File: config.mk
export PLATFORM = asap7
export DESIGN_NAME = nmt_context_scheduler
export DESIGN_NICKNAME = d
export VERILOG_FILES = /design/src/rtl/nmt_context_scheduler.sv
export SDC_FILE = /design/constraint.sdc
export NUM_CORES = 1
export LEC_CHECK = 0
export BUFFER_PORTS_ARGS = -buffer_cell BUFx2_ASAP7_75t_R
export CORE_MARGIN = 0.5
export CORE_UTILIZATION = 25
export CORNER = WC
export DETAILED_ROUTE_END_ITERATION = 6
export GPL_TIMING_DRIVEN = 0
export SYNTH_ARGS = -nofsm -noshare
export SYNTH_HDL_FRONTEND = slang
export SYNTH_SLANG_ARGS = --single-unit
export TNS_END_PERCENT = 20
File: constraint.sdc
# times in ps, capacitances in fF
create_clock -name clk -period 445 [get_ports clk]
set_clock_uncertainty 20 [all_clocks]
set_input_delay 0 -clock clk [delete_from_list [all_inputs] [get_ports clk]]
set_output_delay 0 -clock clk [all_outputs]
set_load 2 [all_outputs]
File: src/rtl/nmt_context_scheduler.sv
`default_nettype none
// ============================================================================
// Module   : nmt_context_scheduler
// Brief    : Hands the NMT pipeline between the resident near-memory thread
//            and the host. A host access to the thread's live address starts
//            a switch-out. The per-stage MPR selects then walk over one stage
//            per cycle. The host holds the pipeline until the controller frees
//            the saved address, and the selects then walk back.
// Options  : `define NMT_STARVATION_GUARD_EN to bound host ownership to
//            MAX_HOST_CYCLES and add the guard_timeout pulse output.
// Revision : 1.0 - initial release
// ============================================================================
module nmt_context_scheduler #(
  parameter int ADDR_W          = 9,
  parameter int NUM_STAGES      = 4,
  parameter int CNT_W           = 16,
  parameter int MAX_HOST_CYCLES = 64
) (
  input  logic                  clk,
  input  logic                  rst,
  input  logic                  host_req,
  input  logic [ADDR_W-1:0]     host_addr,
  input  logic                  nmt_valid,
  input  logic [ADDR_W-1:0]     nmt_addr,
  input  logic                  freed,
  input  logic [ADDR_W-1:0]     freed_addr,
  output logic                  context_switch,
  output logic [NUM_STAGES-1:0] stage_select,
  output logic                  active_thread,
  output logic [ADDR_W-1:0]     saved_addr,
  output logic                  busy,
`ifdef NMT_STARVATION_GUARD_EN
  output logic                  guard_timeout,
`endif
  output logic [CNT_W-1:0]      switch_count
);

  typedef enum logic [1:0] {
    NMT_RUN    = 2'd0,
    SWITCH_OUT = 2'd1,
    HOST_OWN   = 2'd2,
    SWITCH_IN  = 2'd3
  } state_t;

  localparam int                c_IDX_W    = (NUM_STAGES > 1) ? $clog2(NUM_STAGES) : 1;
  localparam logic [c_IDX_W-1:0] c_LAST_IDX = c_IDX_W'(NUM_STAGES - 1);
  localparam logic [CNT_W-1:0]  c_CNT_MAX  = '1;

  // A zero host-ownership limit would make the guard fire on entry.
  if (MAX_HOST_CYCLES < 1) begin : g_bad_max_host_cycles
    $error("MAX_HOST_CYCLES must be at least 1");
  end

  state_t                r_state, w_state;
  logic [c_IDX_W-1:0]    r_idx, w_idx;
  logic                  r_pending, w_pending;
  logic                  r_cs, w_cs;
  logic [NUM_STAGES-1:0] r_sel, w_sel;
  logic                  r_active, w_active;
  logic [ADDR_W-1:0]     r_saved, w_saved;
  logic [CNT_W-1:0]      r_count, w_count;

  logic w_collision;
  logic w_free_match;
  logic w_release;
  logic w_force;

  assign w_collision  = host_req & nmt_valid & (host_addr == nmt_addr);
  assign w_free_match = freed & (freed_addr == r_saved);
  assign w_release    = w_free_match | r_pending;

`ifdef NMT_STARVATION_GUARD_EN
  localparam int                 c_HCNT_W    = (MAX_HOST_CYCLES > 1) ? $clog2(MAX_HOST_CYCLES) : 1;
  localparam logic [c_HCNT_W-1:0] c_HCNT_LAST = c_HCNT_W'(MAX_HOST_CYCLES - 1);

  logic [c_HCNT_W-1:0] r_hcnt, w_hcnt;
  logic                r_timeout;

  // Forced exit only when this is the last allowed host cycle and nothing freed us.
  assign w_force       = ~w_release & (r_hcnt == c_HCNT_LAST);
  assign guard_timeout = r_timeout;
`else
  assign w_force = 1'b0;
`endif

  // Next-state and next-output computation for the ownership sequence.
  always_comb begin
    w_state   = r_state;
    w_idx     = r_idx;
    w_pending = r_pending;
    w_cs      = 1'b0;
    w_sel     = r_sel;
    w_active  = r_active;
    w_saved   = r_saved;
    w_count   = r_count;
`ifdef NMT_STARVATION_GUARD_EN
    w_hcnt    = r_hcnt;
`endif
    case (r_state)
      NMT_RUN: begin
        // freed is ignored here: no context has been saved yet.
        if (w_collision) begin
          w_cs    = 1'b1;
          w_saved = nmt_addr;
          w_idx   = '0;
          if (r_count != c_CNT_MAX) begin
            w_count = r_count + CNT_W'(1);
          end
          w_state = SWITCH_OUT;
        end
      end
      SWITCH_OUT: begin
        w_sel[r_idx] = 1'b1;
        // A release arriving mid-walk is remembered and honoured in HOST_OWN.
        if (w_free_match) begin
          w_pending = 1'b1;
        end
        if (r_idx == c_LAST_IDX) begin
          w_active = 1'b1;
          w_state  = HOST_OWN;
`ifdef NMT_STARVATION_GUARD_EN
          w_hcnt   = '0;
`endif
        end else begin
          w_idx = r_idx + c_IDX_W'(1);
        end
      end
      HOST_OWN: begin
        w_sel = '1;
`ifdef NMT_STARVATION_GUARD_EN
        w_hcnt = r_hcnt + c_HCNT_W'(1);
`endif
        if (w_release | w_force) begin
          w_pending = 1'b0;
          w_idx     = '0;
          w_active  = 1'b0;
          w_state   = SWITCH_IN;
        end
      end
      SWITCH_IN: begin
        w_sel[r_idx] = 1'b0;
        if (r_idx == c_LAST_IDX) begin
          w_state = NMT_RUN;
        end else begin
          w_idx = r_idx + c_IDX_W'(1);
        end
      end
      default: begin
        w_state = NMT_RUN;
      end
    endcase
  end

  // State and registered outputs, with synchronous reset abandoning any sequence.
  always_ff @(posedge clk) begin
    if (rst) begin
      r_state   <= NMT_RUN;
      r_idx     <= '0;
      r_pending <= 1'b0;
      r_cs      <= 1'b0;
      r_sel     <= '0;
      r_active  <= 1'b0;
      r_saved   <= '0;
      r_count   <= '0;
`ifdef NMT_STARVATION_GUARD_EN
      r_hcnt    <= '0;
      r_timeout <= 1'b0;
`endif
    end else begin
      r_state   <= w_state;
      r_idx     <= w_idx;
      r_pending <= w_pending;
      r_cs      <= w_cs;
      r_sel     <= w_sel;
      r_active  <= w_active;
      r_saved   <= w_saved;
      r_count   <= w_count;
`ifdef NMT_STARVATION_GUARD_EN
      r_hcnt    <= w_hcnt;
      r_timeout <= (r_state == HOST_OWN) & w_force;
`endif
    end
  end

  assign context_switch = r_cs;
  assign stage_select   = r_sel;
  assign active_thread  = r_active;
  assign saved_addr     = r_saved;
  assign switch_count   = r_count;
  assign busy           = (r_state != NMT_RUN);

endmodule
`default_nettype wire

==> results of run 1 <==
[state kept, by name, indices dropped and copies added, names as in the netlist]
register	flops
r_pending	1
r_idx	2
context_switch	1
r_state	2
saved_addr	9
switch_count	16
stage_select	4
active_thread	1
[worst reg2reg max path: cells and delay by family (launching register included)]
family          cells  stage delay, ps
buf+inv             1              29
xor+xnor            1              63
compound gates      2              95
simple gates        2             128
flops               1              98
[logic make-up after synthesis]
| family | synth area share |
|---|---|
| flops | 0.324 |
| xor+xnor | 0.0991 |
| compound gates | 0.228 |
| simple gates | 0.238 |
| buf+inv | 0.110 |
[area by class of cell]
| type | count | share of cell area |
|---|---|---|
| plain buffers | 20 | 0.0391 |
| clock buffers | 7 | 0.0187 |
| inverters | 41 | 0.0426 |
| multi-input cells | 155 | 0.444 |
| flip-flops and latches | 36 | 0.249 |
| well taps | 82 | 0.0568 |
| repair buffers | 85 | 0.150 |
[cells in the final DEF (no fill, tap or decap), types with 7 or more instances in the layout]
cell,Yosys,routed
AND3x1,11,11
AO21x1,13,13
AO31x2,12,12
AOI21x1,7,7
BUFx2,17,97
DFFHQNx1,36,36
INVx1,41,41
NAND2x1,16,15
NOR2x1,15,15
OA211x2,12,12
OR3x1,13,13
OR4x1,10,10
XNOR2x2,14,14
[metal layers]
layer | vias up | GRT usage
M3 | 125 | 0.113
M7 | - | 0
M4 | 38 | 0.0174
M6 | 0 | 0
M2 | 1346 | 0.135
M1 | 1028 | -
M5 | 0 | 0.0130
[timing repair]
| item | in CTS | in global routing |
|---|---|---|
| setup buffers | 10 | 0 |
| gates cloned | 1 | 0 |
| gates resized for setup | 8 | 4 |
| endpoints found under the setup margin | 20 | 21 |
| hold buffers | 12 | 0 |
| endpoints found under the hold margin | 16 | 0 |
| pin swaps | 6 | 8 |
[worst max-delay path by stage]
stage                            startpoint                            end  slack [ps]  cells past startpoint
6_report         saved_addr[3]$_SDFFE_PP0P_          r_idx[0]$_SDFFE_PP0P_          12                      6
5_1_grt             r_state[1]$_SDFFE_PP0P_     saved_addr[6]$_SDFFE_PP0P_           1                      8
4_1_cts        switch_count[1]$_SDFFE_PP0P_  switch_count[10]$_SDFFE_PP0P_          -3                      7
3_5_place_dp   switch_count[0]$_SDFFE_PP0P_   switch_count[8]$_SDFFE_PP0P_         -74                      7
3_3_place_gp   switch_count[0]$_SDFFE_PP0P_   switch_count[5]$_SDFFE_PP0P_         -68                      7
2_1_floorplan  switch_count[0]$_SDFFE_PP0P_   switch_count[5]$_SDFFE_PP0P_         -43                      7
[power by group]
part	switching, mW	internal (mW)	total, mW
logic	0.00683	0.00986	0.0171
registers	0.0000399	0.0752	0.0753
clock network	0.0250	0.0249	0.0499
[cells in the mapped netlist]
master    number
AND2x2         3
AND3x1        11
AND3x2         2
AND4x1         1
AND5x1         2
AO211x2        1
AO21x1        13
AO22x1         1
AO31x2        12
AO32x1         1
AOI211x1       2
AOI21x1        7
AOI221x1       1
BUFx2         17
BUFx3          3
BUFx4f         1
BUFx6f         1
DFFHQNx1      36
INVx1         41
NAND2x1       16
NOR2x1        15
NOR3x1         1
OA211x2       12
OA21x2         2
OR2x2          4
OR3x1         13
OR3x2          1
OR4x1         10
OR5x1          4
XNOR2x2       14
XOR2x2         6
[through the flow]
stage | TNS (ps) | hold WS (ps) | utilization | instance area [um^2] | setup WS (ps)
floorplan | -409 | 0.489 | - | 32.4 | -43.0
global placement | -843 | 42.5 | 0.315 | 39.4 | -67.8
detailed placement | -883 | 44.2 | 0.315 | 39.4 | -73.8
CTS | -7.25 | 0.109 | 0.338 | 42.3 | -2.66
global route | 0 | 2.17 | 0.337 | 42.1 | 1.11
finish | 0 | 0.368 | 0.337 | 42.1 | 12.2
==> metrics, run 1 <==
Critical R2R Launch=saved_addr[3]$_SDFFE_PP0P_; Row Count=41; overall die height=12.4 um; Slew Viols, Final=0; worst r2r dst=r_idx[0]$_SDFFE_PP0P_; worst-case clock buffer depth=2; Yosys warning total=1; top-area cell type share of the netlist area=0.324; global route overflow=0; register-to-register setup slack=12 ps; CP required=504 ps; Inserted Clock Buffers=5; top cell type by total area after synthesis=DFFHQNx1; die area=153 um^2; Critical-path top delay cell=DFFHQNx1; Max stage delay on crit path=98 ps; number of fillers in the final layout=610; fin cells=426; vias in the first global route=2483; Pre-antenna DRT Iters=2; Top delay family on crit path=simple AND/OR/NAND/NOR gates; DR vias/cell=5.96; Num Clock Sinks=36; Bufs and invs on worst path=1; hold path start=rst; Pwr Total=0.142 mW; ranking of synthesized cells by area=DFFHQNx1 (32%), AO31x2 (8.6%), XNOR2x2 (6.9%); H-Tree Level Count=2; ant diodes=0; clk slew on worst S/H paths=33 ps; CP Class=register to register; syn_nets=286; Tmin final=433 ps; DRC=0; Worst setup EP type=register; Area Growth Syn to Fin=30.1%; Pleak=554 nW; HP Class=input pin to register; Tot GR Track Use=0.0572; cells after synthesis=254; Worst-Skew Late Latency=80 ps; Initial Util=0.259; status=finished clean; Data arrival, critical path=492 ps; I/O Pins=64; first-pass GRT wire length=1110 um; max layer used=M5; WL/cell=1.65 um; Max Cap Viol=0; routed wire length=701 um; Worst Max-Slew Pin Slew=90.1 ps; sequential cell area fraction in the yosys report=0.324; Seq cells post-synth=36; routed via count=2537; placed cell count=399; core area=125 um^2; routed wl M4=54 um; share of layout cells above drive strength 1=0.503; CTS tree=done; multi-input logic area=18.7 um^2; final hold vios=0; Die W=12.4 um; r2r worst-path depth=6; RePlAce Congestion=0.510; Max FO, Critical Path=3; NumNets Final=376; crit path cell chain=XNOR2x2, OR5x1, OR3x1, AO22x2, AO32x1, BUFx2; largest net degree at the start of global routing=11; RSZ-0062 raised after global routing=no; Post-DP HPWL=537 um; average size of a mapped cell=0.127 um^2; Max Clk Rate=2310 MHz; CTS root buffer=BUFx4; detailed router's first-iteration violation count=45; final setup vio count=0; crit share post-route=0.973; Hold Crit Depth=5; Mapped Area=32.4 um^2; DRT M2 WL=289 um; CP startpoint kind=register; port bufs=63; Power per Cell Area=3380 mW/mm^2; sequential cell area=10.5 um^2; wire length on M3=332 um; Worst Hold End=switch_count[3]$_SDFFE_PP0P_; Synth cell types=31; final antenna-violating net count=0; Slew Limit Headroom=0.719; Max VDD drop=1.72 mV
(Power assumes the default switching activity.)
==> run 2, diff against run 1 <==
--- a/config.mk
+++ b/config.mk
@@ -6,11 +6,13 @@
 export NUM_CORES = 1
 export LEC_CHECK = 0
 export BUFFER_PORTS_ARGS = -buffer_cell BUFx2_ASAP7_75t_R
+export CORE_ASPECT_RATIO = 2
 export CORE_MARGIN = 0.5
 export CORE_UTILIZATION = 25
 export CORNER = WC
 export DETAILED_ROUTE_END_ITERATION = 6
 export GPL_TIMING_DRIVEN = 0
+export RECOVER_POWER = 100
 export SYNTH_ARGS = -nofsm -noshare
 export SYNTH_HDL_FRONTEND = slang
 export SYNTH_SLANG_ARGS = --single-unit
==> run 2 against run 1 <==
Combinational power increased by 2%; die area up 0.89%; final cell count increased by 11%; core utilization rose by 0.74 points; hold slack improved by 0.27 ps; global-route usage grew 0.49 points; count of clock-buffer cells in the layout did not move; critical path depth did not move; total power rose by 0.73%; sequential share of layout area shrank 0.99 points; first-iteration DRC count down 58%; critical endpoint is now switch_count[14]$_SDFFE_PP0P_; largest power group unchanged.
==> metrics, run 2 (synthesis results as in run 1) <==
Inserted Clock Buffers=5 (unchanged); clk slew on worst S/H paths=37 ps (+4 ps); NumNets Final=385 (+2.4%); H-Tree Level Count=2 (unchanged); Post-DP HPWL=569 um (+5.9%); CP startpoint kind=register; max FFs per register=16 (unchanged); Pwr Total=0.143 mW (+0.73%); Row Count=59 (+44%); DRC=0 (unchanged); Max Cap Viol=0 (unchanged); CP required=483 ps (-21 ps); largest net degree at the start of global routing=12 (+1); Worst setup EP type=register; port bufs=63 (unchanged); leading cell types in the layout, fill and taps excluded=BUFx2 (105), INVx1 (41), DFFHQNx1 (36); final setup vio count=0 (unchanged); Data arrival, critical path=478 ps (-13 ps); routed wl M4=33 um (-39%); Tmin final=441 ps (+7.68 ps); Pleak=564 nW (+1.9%); Max FO, Critical Path=4 (+1); first-pass GRT wire length=1170 um (+6.2%); overall die height=17.1 um (+38%); CTS tree=done; most common cell after layout, fill and taps aside=BUFx2; Hold Crit Depth=6 (+1); hold path start=freed; status=finished clean; DRT M2 WL=257 um (-11%); Power per Cell Area=3270 mW/mm^2 (-3.3%); Tot GR Track Use=0.0621 (+0.00489); I/O Pins=64 (unchanged); ant diodes=0 (unchanged); RSZ-0062 raised after global routing=yes; Slew Viols, Final=0 (unchanged); routed via count=2507 (-1.2%); Worst Max-Slew Pin Slew=97.9 ps (+7.89 ps); final hold vios=0 (unchanged); Critical R2R Launch=switch_count[2]$_SDFFE_PP0P_; DR vias/cell=5.31 (-11%); WL/cell=1.59 um (-3.6%); Die W=9.05 um (-27%); core area=127 um^2 (+1.9%); final antenna-violating net count=0 (unchanged); Area Growth Syn to Fin=35.5%; crit share post-route=0.990 (+0.0173); r2r worst-path depth=6 (unchanged); Pre-antenna DRT Iters=2 (unchanged); Max Clk Rate=2270 MHz (-1.7%); HP Class=input pin to register; share of layout cells above drive strength 1=0.517 (+0.0140); placed cell area=40.4 um^2 (+2.7%); routed wire length=749 um (+6.8%); die area=155 um^2 (+0.89%); Slew Limit Headroom=0.694 (-0.0247); Max VDD drop=0.824 mV (-52%); Initial Util=0.254 (-0.00484); global route overflow=0 (unchanged); worst-case clock buffer depth=2 (unchanged); Crit. Startpoint=switch_count[2]$_SDFFE_PP0P_; CTS root buffer=BUFx4; RePlAce Congestion=0.509 (-0.14%); Num Clock Sinks=36 (unchanged); vias in the first global route=2556 (+2.9%); detailed router's first-iteration violation count=19 (-58%); wire length on M3=427 um (+29%); CP Class=register to register; final instance area=43.9 um^2 (+4.2%); Worst-Skew Late Latency=81 ps (+2 ps)
==> run 2: layout make-up <==
type	instances	area, um^2
repair buffers	94	6.91
multi-input cells	155	18.7
clock buffers	7	0.744
clock inverters	1	0.0729
flip-flops and latches	36	10.5
well taps	118	3.44
inverters	41	1.79
fillers	611	83.4
plain buffers	20	1.68
==> run 2: power breakdown <==
group          leakage [nW]  switching (mW)  total, mW  internal, mW
sequential             90.0       0.0000405     0.0752        0.0751
combinational           461         0.00692     0.0175        0.0101
clock                  13.1          0.0277     0.0507        0.0230
==> run 2: timing repair <==
item                                   in CTS  in global routing
pin swaps                                   9                  3
hold buffers                               14                  1
setup buffers                              12                  3
resized for setup                           9                  4
cloned                                      1                  0
endpoints found under the hold margin      16                  1
setup endpoints to repair                  26                 22
==> run 2: path summary, 6_finish.rpt <==
path | slack (ps) | endpoint
max | 4 | switch_count[14]$_SDFFE_PP0P_
min | 0.6 | r_pending$_SDFFE_PP0P_
max reg2reg | 4 | switch_count[14]$_SDFFE_PP0P_
min reg2reg | 70 | switch_count[14]$_SDFFE_PP0P_
==> run 2: worst max-delay path, cell delays in order, from the launching register on <==
cell,delay [ps]
DFFHQNx1,91
OR5x1,79
OR3x1,62
BUFx3,40
OR2x2,40
OR4x1,61
AOI221x1,25
==> run 2: stage by stage <==
stage,hold slack (ps),utilization,setup TNS [ps],cells,worst slack (ps)
after floorplan,0.489,-,-409,254,-43.0
after global placement,44.0,0.317,-934,435,-73.0
after detailed placement,45.4,0.317,-995,435,-73.8
after CTS,0.0903,0.343,-36.1,469,-5.57
after global routing,0.246,0.345,-21.3,472,-7.80
final,0.639,0.345,0,472,4.47
==> run 2: routing by layer <==
layer | track usage | part of all wire
M6 | 0 | 0
M2 | 0.111 | 0.34
M7 | 0 | 0
M4 | 0.0132 | 0.044
M5 | 0.0223 | 0.040
M3 | 0.149 | 0.57
